<file path="src/rtl/wired_div_pkg.sv">
// Shared types and constants for the fixed-cycle divider controller.
package wired_div_pkg;

   localparam int DIV_ITER = 64;

   typedef enum logic [1:0] {
      DIV  = 2'd0,
      DIVU = 2'd1,
      REM  = 2'd2,
      REMU = 2'd3
   } div_op_e;

   typedef enum logic [1:0] {
      IDLE  = 2'd0,
      ISSUE = 2'd1,
      WAIT  = 2'd2,
      DONE  = 2'd3
   } div_state_e;

   function automatic logic op_is_signed(input div_op_e op);
      return (op == DIV) || (op == REM);
   endfunction

   function automatic logic op_is_rem(input div_op_e op);
      return (op == REM) || (op == REMU);
   endfunction

endpackage

</file>
<file path="src/rtl/wired_div_fmt.sv">
// Operand normalisation, zero-divisor detection and result select/format,
// shared by the divide-by-zero bypass and the divider capture path.
module wired_div_fmt
   import wired_div_pkg::*;
(
   input  logic [1:0]  op,
   input  logic        word,
   input  logic        bypass,
   input  logic [63:0] a,
   input  logic [63:0] b,
   input  logic [63:0] quo,
   input  logic [63:0] rem,
   output logic [63:0] norm_a,
   output logic [63:0] norm_b,
   output logic        b_zero,
   output logic [63:0] result
);

   div_op_e     op_e;
   logic        sgn;
   logic [63:0] sel;

   // NOTE: every output of this block gets a value before any branch, so no latch can be inferred.
   always_comb begin
      op_e   = div_op_e'(op);
      sgn    = op_is_signed(op_e);
      norm_a = a;
      norm_b = b;
      if (word) begin
         norm_a = sgn ? {{32{a[31]}}, a[31:0]} : {32'd0, a[31:0]};
         norm_b = sgn ? {{32{b[31]}}, b[31:0]} : {32'd0, b[31:0]};
      end
      b_zero = (norm_b == 64'd0);

      // Divide-by-zero: quotient is all-ones, remainder is the dividend.
      if (bypass) sel = op_is_rem(op_e) ? norm_a : '1;
      else        sel = op_is_rem(op_e) ? rem : quo;

      result = word ? {{32{sel[31]}}, sel[31:0]} : sel;
   end

endmodule

</file>
<file path="src/rtl/wired_div_ctrl.sv">
// Issue/completion FSM for the 64-cycle divider: accepts a request, starts the
// divider (or resolves divide-by-zero locally) and holds a tagged response.
module wired_div_ctrl
   import wired_div_pkg::*;
#(
   parameter int TAG_W = 6
) (
   input  logic             clk,
   input  logic             rst_n,
   input  logic             flush,
   input  logic             req_valid,
   output logic             req_ready,
   input  logic [1:0]       req_op,
   input  logic             req_word,
   input  logic [63:0]      req_a,
   input  logic [63:0]      req_b,
   input  logic [TAG_W-1:0] req_tag,
   output logic             resp_valid,
   input  logic             resp_ready,
   output logic [63:0]      resp_data,
   output logic [TAG_W-1:0] resp_tag,
   output logic             div_start,
   output logic             div_sign,
   output logic [63:0]      div_a,
   output logic [63:0]      div_b,
   input  logic             div_busy,
   input  logic [63:0]      div_quo,
   input  logic [63:0]      div_rem
);

   div_state_e       state, state_nxt;
   div_op_e          op_q;
   logic             word_q;
   logic [TAG_W-1:0] tag_q;
   logic [63:0]      a_q, b_q, data_q;

   logic             in_idle, accept, capture;
   logic [1:0]       fmt_op;
   logic             fmt_word;
   logic [63:0]      norm_a, norm_b, fmt_result;
   logic             b_zero;

   assign in_idle  = (state == IDLE);
   assign fmt_op   = in_idle ? req_op   : op_q;
   assign fmt_word = in_idle ? req_word : word_q;

   // In IDLE the formatter sees the incoming request (bypass); afterwards the latched op.
   wired_div_fmt u_fmt (
      .op     (fmt_op),
      .word   (fmt_word),
      .bypass (in_idle),
      .a      (req_a),
      .b      (req_b),
      .quo    (div_quo),
      .rem    (div_rem),
      .norm_a (norm_a),
      .norm_b (norm_b),
      .b_zero (b_zero),
      .result (fmt_result)
   );

   always_comb begin
      state_nxt = state;
      accept    = 1'b0;
      capture   = 1'b0;
      case (state)
         IDLE: if (req_valid) begin
            accept    = 1'b1;
            capture   = b_zero;
            state_nxt = b_zero ? DONE : ISSUE;
         end
         ISSUE: state_nxt = WAIT;
         WAIT: if (!div_busy) begin
            capture   = 1'b1;
            state_nxt = DONE;
         end
         DONE: if (resp_ready) state_nxt = IDLE;
         default: state_nxt = IDLE;
      endcase
      // Flush wins over everything, including a handshake in DONE.
      if (flush) begin
         state_nxt = IDLE;
         accept    = 1'b0;
         capture   = 1'b0;
      end
   end

   // NOTE: sequential state uses non-blocking assignments so every register samples pre-edge values.
   always_ff @(posedge clk) begin
      if (!rst_n) begin
         state  <= IDLE;
         data_q <= 64'd0;
         tag_q  <= '0;
      end else begin
         state <= state_nxt;
         if (accept)  tag_q  <= req_tag;
         if (capture) data_q <= fmt_result;
      end
   end

   // NOTE: operand registers are not reset; they are always loaded on accept before being used.
   always_ff @(posedge clk) begin
      if (accept) begin
         op_q   <= div_op_e'(req_op);
         word_q <= req_word;
         a_q    <= norm_a;
         b_q    <= norm_b;
      end
   end

   assign req_ready  = in_idle && rst_n;
   assign resp_valid = (state == DONE);
   assign resp_data  = data_q;
   assign resp_tag   = tag_q;
   assign div_start  = (state == ISSUE) && !flush;
   assign div_sign   = op_is_signed(op_q);
   assign div_a      = a_q;
   assign div_b      = b_q;

endmodule

</file>
<file path="config.mk">
export PLATFORM = ihp-sg13g2
export DESIGN_NAME = wired_div_ctrl
export DESIGN_NICKNAME = d
export VERILOG_FILES = /design/src/rtl/wired_div_pkg.sv /design/src/rtl/wired_div_fmt.sv /design/src/rtl/wired_div_ctrl.sv
export SDC_FILE = /design/constraint.sdc
export NUM_CORES = 1
export LEC_CHECK = 0
export ABC_AREA = 1
export BUFFER_PORTS_ARGS = -buffer_cell sg13g2_buf_2
export CORE_MARGIN = 20
export CORE_UTILIZATION = 40
export CTS_BUF_LIST = sg13g2_buf_16
export DETAILED_ROUTE_END_ITERATION = 8
export PLACE_DENSITY_LB_ADDON = 0.15
export SLEW_MARGIN = 20
export SYNTH_ARGS = -nofsm -noshare
export SYNTH_HDL_FRONTEND = slang
export SYNTH_SLANG_ARGS = --single-unit
</file>
<file path="constraint.sdc">
create_clock -name clk -period 1.8 [get_ports clk]
set_input_delay 0.09 -clock clk [delete_from_list [all_inputs] [get_ports clk]]
set_output_delay 0.09 -clock clk [all_outputs]
set_load 0.05 [all_outputs]
</file>
==> impl_metrics.prom, run 1 <==
# TYPE chip_impl_metric gauge
chip_impl_metric{name="leakage",unit="nW"} 1370
chip_impl_info{name="final_common_cell",value="buf_2"} 1
chip_impl_metric{name="yosysUniqueCellTypes",unit=""} 26
chip_impl_metric{name="detail_route.iter0.violations",unit=""} 615
chip_impl_metric{name="ys.warnings.count",unit=""} 1
chip_impl_info{name="hold_path_class",value="in -> reg"} 1
chip_impl_metric{name="routedLengthmetal2",unit="um"} 30800
chip_impl_metric{name="final-seq-area",unit="um^2"} 9950
chip_impl_metric{name="final_area",unit="um^2"} 27800
chip_impl_metric{name="number_of_global_route_vias_before_repair",unit=""} 11503
chip_impl_metric{name="cts.htree.levels",unit=""} 2
chip_impl_info{name="synth_ff_type",value="dfrbpq_1"} 1
chip_impl_metric{name="finalHoldWorstSlack",unit="ns"} 0.0302
chip_impl_metric{name="placed_cell_area",unit="um^2"} 25600
chip_impl_metric{name="fanout_violations",unit=""} 0
chip_impl_metric{name="slew-limit-headroom",unit="%"} 90.1
chip_impl_metric{name="number_of_max_cap_violations",unit=""} 0
chip_impl_metric{name="die-area",unit="um^2"} 66900
chip_impl_info{name="critical_path_start_end_classification",value="reg -> reg"} 1
chip_impl_metric{name="netlist_area",unit="um^2"} 19100
chip_impl_metric{name="drt_via_density",unit=""} 5.28
chip_impl_metric{name="flow.area_growth_from_synthesis",unit="%"} 45.4
chip_impl_metric{name="drc",unit=""} 0
chip_impl_metric{name="mean_instance_size_in_the_synthesized_netlist",unit="um^2"} 15.4
chip_impl_metric{name="core_area",unit="um^2"} 47100
chip_impl_metric{name="yosys.area_share.xor_xnor",unit="%"} 0
chip_impl_metric{name="setup_total_negative_slack",unit="ns"} 0
chip_impl_metric{name="multi_input_area",unit="um^2"} 7540
chip_impl_metric{name="worst_setup_hold_path_clk_slew",unit="ns"} 0.02
chip_impl_metric{name="finalCoreUtilization",unit="%"} 59.1
chip_impl_metric{name="wl_metal4",unit="um"} 1370
chip_impl_metric{name="muxShareOfSynthArea",unit="%"} 1.99
chip_impl_metric{name="worstHoldPathCells",unit=""} 3
chip_impl_metric{name="synthSimpleGateAreaFrac",unit="%"} 17.6
chip_impl_metric{name="placedCellCount",unit=""} 1996
chip_impl_metric{name="period_share",unit="%"} 95.1
chip_impl_metric{name="grt_start_max_net_pins",unit=""} 9
chip_impl_info{name="crit_path_end_kind",value="register"} 1
chip_impl_info{name="most-common-layout-cells",value="buf_2, a21oi_1, tiehi, dfrbpq_1, nand2_1"} 1
chip_impl_metric{name="syn-instance-count",unit=""} 1246
chip_impl_metric{name="routed_wire_length_per_instance",unit="um"} 28.4
chip_impl_metric{name="fp-row-count",unit=""} 57
chip_impl_metric{name="vias",unit=""} 10926
chip_impl_metric{name="finalWorstSetupSlack",unit="ns"} 0.0885
chip_impl_metric{name="placer_s_final_routability_congestion_estimate",unit=""} 0.634
chip_impl_metric{name="timing.critical_path.required",unit="ns"} 1.92
chip_impl_metric{name="worst_skew_pair.late_latency",unit="ns"} 0.25
chip_impl_metric{name="nNetsFinal",unit=""} 2339
chip_impl_metric{name="io_pins",unit=""} 473
chip_impl_metric{name="report.power.total",unit="mW"} 13.8
chip_impl_metric{name="worst_ir_drop_vdd",unit="V"} 0.0107
chip_impl_metric{name="place_worst_setup_slack",unit="ns"} 0.0286
chip_impl_metric{name="hold_viol_final",unit=""} 0
chip_impl_metric{name="initial_utilization",unit="%"} 40.7
chip_impl_metric{name="path_max_fanout",unit=""} 8
chip_impl_metric{name="synth.ff_latch_count",unit=""} 203
chip_impl_metric{name="fmax",unit="MHz"} 584
chip_impl_metric{name="final_max_slew_viol_count",unit=""} 0
chip_impl_metric{name="synth.yosys.seq_area_share",unit="%"} 52.0
chip_impl_metric{name="cts-buffers-inserted",unit=""} 31
chip_impl_metric{name="tapCellCount",unit=""} 0
chip_impl_metric{name="synth_compound_gate_area_share",unit="%"} 19.6
chip_impl_metric{name="port_buffers",unit=""} 472
chip_impl_metric{name="power_density",unit="nW/um^2"} 496
chip_impl_info{name="start_kind",value="register"} 1
chip_impl_metric{name="fin_worst_skew",unit="ns"} 0.00834
chip_impl_metric{name="setup.reg_to_reg.worst_slack",unit="ns"} 0.09
chip_impl_metric{name="detailedPlacementHpwl",unit="um"} 49400
chip_impl_metric{name="die_height",unit="um"} 259
chip_impl_metric{name="clock-sinks",unit=""} 203
chip_impl_metric{name="route.antenna.remaining_nets",unit=""} 0
chip_impl_metric{name="share_of_layout_cells_above_drive_strength_1",unit="%"} 27.6
chip_impl_metric{name="grt_usage",unit="%"} 11.2
chip_impl_info{name="status",value="finished clean"} 1
chip_impl_metric{name="metal3_wirelength",unit="um"} 26600
chip_impl_metric{name="clk_path_buf_depth",unit=""} 3
chip_impl_metric{name="antenna-diode-count",unit=""} 0
chip_impl_metric{name="drt_wl_total",unit="um"} 58800
chip_impl_metric{name="grt_overflow",unit=""} 0
chip_impl_metric{name="grt_antenna_before_repair",unit=""} 0
chip_impl_info{name="synth_comb_area_leader",value="compound AO/OA/AOI/OAI gates"} 1
chip_impl_metric{name="floorplan.die.width",unit="um"} 259
chip_impl_metric{name="report.final.setup_viol",unit=""} 0
chip_impl_info{name="cts_root_buf",value="buf_16"} 1
chip_impl_metric{name="drtPass1Iterations",unit=""} 4
chip_impl_metric{name="grt_pass1_wl",unit="um"} 84800
chip_impl_metric{name="arrival",unit="ns"} 1.83
chip_impl_metric{name="worst_pin_slew",unit="ns"} 0.248
chip_impl_metric{name="reg2regPathDepth",unit=""} 13
chip_impl_metric{name="finalNonFillerCells",unit=""} 2069
chip_impl_metric{name="fill_count",unit=""} 2649
chip_impl_info{name="tritoncts",value="done"} 1
chip_impl_metric{name="post_route_minimum_period",unit="ns"} 1.71
cells in the mapped netlist (17+ instances only):
cell      number  area (um^2)
nor2b_1       56          508
nand3b_1      25          318
o21ai_1       26          236
buf_1         80          581
dfrbpq_1     203         9940
nand2_1      154         1120
buf_2         17          154
nor2_1       114          827
a21oi_1      232         2100
a221oi_1      62          900
inv_1        138          751
mux2_1        21          381
a22oi_1       31          336
nand3_1       40          363
area by class of cell:
type                            instances  share of cell area, %
Multi-Input combinational cell        797                   27.1
Timing Repair Buffer                  693                   23.6
Sequential cell                       203                   35.8
Clock buffer                           34                   5.55
Tie cell                              203                   5.30
Inverter                              139                   2.74
repair_timing:
item | 4_1_cts | 5_1_grt
hold endpoints to repair | 32 | 1
resized for setup | 0 | 25
hold buffers | 32 | 1
setup buffers | 0 | 6
setup endpoints to repair | 0 | 61
power by group:
part / total [mW] / switching (mW) / internal (mW)
Combinational: 2.74 / 1.85 / 0.886
Clock: 4.15 / 1.40 / 2.75
Sequential: 6.90 / 0.190 / 6.71
Total: 13.8 / 3.44 / 10.3
logic make-up (layout without fill, tap and decap cells):
| group | Yosys count | after routing |
|---|---|---|
| flip-flops | 203 | 203 |
| buffers and inverters | 245 | 866 |
| AO/OA/AOI/OAI | 365 | 365 |
| multiplexers | 21 | 21 |
| other | 1 | 203 |
| AND/OR/NAND/NOR | 411 | 411 |
path summary, 6_finish.rpt:
path                   from             to
setup reg to reg   state[1]  resp_data[52]
hold / removal    req_a[13]      div_a[13]
hold reg to reg   div_b[55]      div_b[55]
setup / recovery   state[1]  resp_data[52]
critical path, cell delays in order (launching register included):
cell and delay, ns:
dfrbpq_1 0.20, nor2_2 0.11, nor2b_2 0.05, nor2_2 0.18, buf_8 0.14, buf_2 0.13, buf_8 0.11, buf_1 0.16
a21oi_1 0.16, a21oi_1 0.11, a21oi_1 0.08, nand2_1 0.05, nand2_1 0.05, nor2b_1 0.06
per-layer routing:
layer,track usage [%],share of wire [%],vias to the layer above
Metal1,-,-,5812
Metal2,26.9,52,4939
Metal3,18.3,45,175
Metal4,0.365,2.3,0
Metal5,0,0,-
state kept, by name, indices dropped and copies added (netlist names):
| signal | cells |
|---|---|
| div_a | 64 |
| state | 2 |
| op_q | 2 |
| div_b | 64 |
| resp_data | 64 |
| resp_tag | 6 |
| word_q | 1 |
No activity file was read; power rests on OpenSTA's default activity.
==> run 2, diff against run 1 <==
--- a/config.mk
+++ b/config.mk
@@ -8,8 +8,9 @@
 export ABC_AREA = 1
 export BUFFER_PORTS_ARGS = -buffer_cell sg13g2_buf_2
 export CORE_MARGIN = 20
-export CORE_UTILIZATION = 40
+export CORE_UTILIZATION = 25
 export CTS_BUF_LIST = sg13g2_buf_16
+export CTS_CLUSTER_SIZE = 4
 export DETAILED_ROUTE_END_ITERATION = 8
 export PLACE_DENSITY_LB_ADDON = 0.15
 export SLEW_MARGIN = 20
==> impl_metrics.prom, run 2 (synthesized netlist as in run 1, its figures left out) <==
# TYPE chip_impl_metric gauge
chip_impl_metric{name="metal3_wirelength",unit="um"} 29400
chip_impl_metric{name="nNetsFinal",unit=""} 2420
chip_impl_metric{name="grt_usage",unit="%"} 8.51
chip_impl_metric{name="route.antenna.remaining_nets",unit=""} 0
chip_impl_info{name="crit_path_end_kind",value="register"} 1
chip_impl_metric{name="detail_route.iter0.violations",unit=""} 530
chip_impl_metric{name="clk_path_buf_depth",unit=""} 3
chip_impl_info{name="grt_most_used_layer",value="Metal2"} 1
chip_impl_metric{name="placer_s_final_routability_congestion_estimate",unit=""} 0.607
chip_impl_info{name="tritoncts",value="done"} 1
chip_impl_metric{name="fin_worst_skew",unit="ns"} 0.00629
chip_impl_metric{name="grt_start_max_net_pins",unit=""} 9
chip_impl_metric{name="grt_antenna_before_repair",unit=""} 0
chip_impl_metric{name="initial_utilization",unit="%"} 25.4
chip_impl_metric{name="hold_viol_final",unit=""} 0
chip_impl_info{name="status",value="finished clean"} 1
chip_impl_metric{name="drt_wl_total",unit="um"} 67000
chip_impl_metric{name="clock-sinks",unit=""} 203
chip_impl_metric{name="worst_skew_pair.late_latency",unit="ns"} 0.28
chip_impl_metric{name="path_max_fanout",unit=""} 8
chip_impl_metric{name="core_area",unit="um^2"} 75200
chip_impl_info{name="critical_path_start_end_classification",value="reg -> reg"} 1
chip_impl_metric{name="post_route_minimum_period",unit="ns"} 1.66
chip_impl_metric{name="worst_setup_hold_path_clk_slew",unit="ns"} 0.02
chip_impl_metric{name="worst_pin_slew",unit="ns"} 0.364
chip_impl_metric{name="slew-limit-headroom",unit="%"} 85.5
chip_impl_metric{name="routed_wire_length_per_instance",unit="um"} 31.1
chip_impl_info{name="start_kind",value="register"} 1
chip_impl_metric{name="die-area",unit="um^2"} 100000
chip_impl_metric{name="period_share",unit="%"} 92.1
chip_impl_metric{name="final_max_slew_viol_count",unit=""} 0
chip_impl_metric{name="fp-row-count",unit=""} 72
chip_impl_metric{name="setup.reg_to_reg.worst_slack",unit="ns"} 0.14
chip_impl_metric{name="tapCellCount",unit=""} 0
chip_impl_metric{name="fanout_violations",unit=""} 0
chip_impl_metric{name="floorplan.die.width",unit="um"} 317
chip_impl_metric{name="vias",unit=""} 11337
chip_impl_metric{name="antenna-diode-count",unit=""} 0
chip_impl_info{name="final_common_cell",value="buf_2"} 1
chip_impl_metric{name="drt_via_density",unit=""} 5.27
chip_impl_info{name="cts_root_buf",value="buf_16"} 1
chip_impl_metric{name="fmax",unit="MHz"} 603
chip_impl_metric{name="port_buffers",unit=""} 472
chip_impl_info{name="hold_path_class",value="in -> reg"} 1
chip_impl_metric{name="global_route.usage.metal2",unit="%"} 21.3
chip_impl_info{name="regToRegEndpoint",value="resp_data[54]"} 1
chip_impl_metric{name="report.final.setup_viol",unit=""} 0
chip_impl_metric{name="drtPass1Iterations",unit=""} 4
chip_impl_metric{name="placedCellCount",unit=""} 1997
chip_impl_info{name="most-common-layout-cells",value="buf_2, a21oi_1, tiehi, dfrbpq_1, nand2_1"} 1
chip_impl_metric{name="arrival",unit="ns"} 1.82
chip_impl_info{name="worstSetupStartpoint",value="state[0]"} 1
chip_impl_metric{name="io_pins",unit=""} 473
chip_impl_metric{name="die_height",unit="um"} 317
chip_impl_metric{name="cts-buffers-inserted",unit=""} 60
chip_impl_metric{name="metal4_usage_grt",unit="%"} 0
chip_impl_metric{name="drc",unit=""} 0
chip_impl_metric{name="reg2regPathDepth",unit=""} 14
chip_impl_metric{name="number_of_max_cap_violations",unit=""} 0
chip_impl_metric{name="timing.critical_path.required",unit="ns"} 1.96
chip_impl_metric{name="detailedPlacementHpwl",unit="um"} 55600
chip_impl_metric{name="leakage",unit="nW"} 3020
chip_impl_info{name="reg2reg_from",value="state[0]"} 1
chip_impl_metric{name="routedLengthmetal2",unit="um"} 36500
chip_impl_metric{name="fill_count",unit=""} 4817
chip_impl_metric{name="finalCoreUtilization",unit="%"} 40.1
chip_impl_metric{name="power_density",unit="nW/um^2"} 561
chip_impl_metric{name="flow.area_growth_from_synthesis",unit="%"} 57.8
chip_impl_metric{name="grt_overflow",unit=""} 0
chip_impl_metric{name="number_of_global_route_vias_before_repair",unit=""} 11919
chip_impl_metric{name="share_of_layout_cells_above_drive_strength_1",unit="%"} 29.3
chip_impl_metric{name="grt_pass1_wl",unit="um"} 93900
chip_impl_metric{name="global_route.usage.metal3",unit="%"} 13.5
chip_impl_metric{name="worst_ir_drop_vdd",unit="V"} 0.0133
chip_impl_info{name="endpoint",value="resp_data[54]"} 1
chip_impl_metric{name="wl_metal4",unit="um"} 1110
chip_impl_metric{name="finalNonFillerCells",unit=""} 2153
chip_impl_metric{name="cts.htree.levels",unit=""} 3
[run 2: layout make-up]
cell class,count,area (um^2),share of cell area [%]
flip-flops and latches,203,9950,33.0
clock inverters,1,5.44,0.0180
inverters,139,764,2.53
multi-input cells,797,7560,25.1
repair buffers,745,7480,24.8
tie cells,203,1470,4.88
clock buffers,65,2950,9.77
[run 2: worst min-delay path by stage]
stage / from / to / slack [ns] / cells after the start
after global placement: req_tag[2] / resp_tag[2] / 0.26 / 3
after CTS: req_b[51] / div_b[51] / 0.0008 / 3
after floorplan: req_tag[0] / resp_tag[0] / 0.19 / 2
after global routing: rst_n / resp_data[17] / 0.001 / 3
after detailed placement: req_tag[2] / resp_tag[2] / 0.27 / 3
final: req_b[51] / div_b[51] / 0.05 / 3
[run 2: what timing repair did]
| item | CTS | global route |
|---|---|---|
| setup endpoints to repair | 28 | 67 |
| pin swaps | 0 | 8 |
| hold buffers | 79 | 0 |
| setup buffers | 2 | 9 |
| endpoints found under the hold margin | 79 | 0 |
| resized for setup | 10 | 36 |
[run 2: stage by stage]
step / worst slack [ns] / instance area [um^2] / power (mW) / setup TNS, ns / hold WS [ns]
3_5_place_dp: -0.141 / 25600 / 9.68 / -2.36 / 0.266
5_1_grt: -0.000589 / 30200 / 17.5 / -0.000589 / 0.00149
3_3_place_gp: -0.0901 / 25600 / 9.68 / -0.975 / 0.263
6_report: 0.141 / 30200 / 16.9 / 0 / 0.0453
2_1_floorplan: 0.331 / 20600 / 8.55 / 0 / 0.189
4_1_cts: 0.00621 / 29900 / 17.0 / 0 / 0.000764
[run 2: critical path, cell delays in order, from the launching register on]
cell and delay [ns]:
dfrbpq_2 0.19, nor2_2 0.09, nor2b_2 0.05, nor2_2 0.12
buf_4 0.16, buf_4 0.13, buf_4 0.12, buf_2 0.13
nor2_2 0.06, buf_4 0.10, buf_2 0.11, a21oi_1 0.12
nand2_1 0.08, nand2_1 0.04, nor2b_1 0.03
[run 2: layer usage]
| metal | part of all wire (%) | vias up |
|---|---|---|
| Metal5 | 0 | - |
| Metal3 | 44 | 155 |
| Metal1 | - | 5986 |
| Metal2 | 55 | 5196 |
| Metal4 | 1.7 | 0 |
[run 2: power by group]
group	total, mW	internal, mW	switching [mW]
clock	7.17	5.22	1.94
sequential	6.92	6.72	0.200
combinational	2.85	0.953	1.90
total	16.9	12.9	4.04
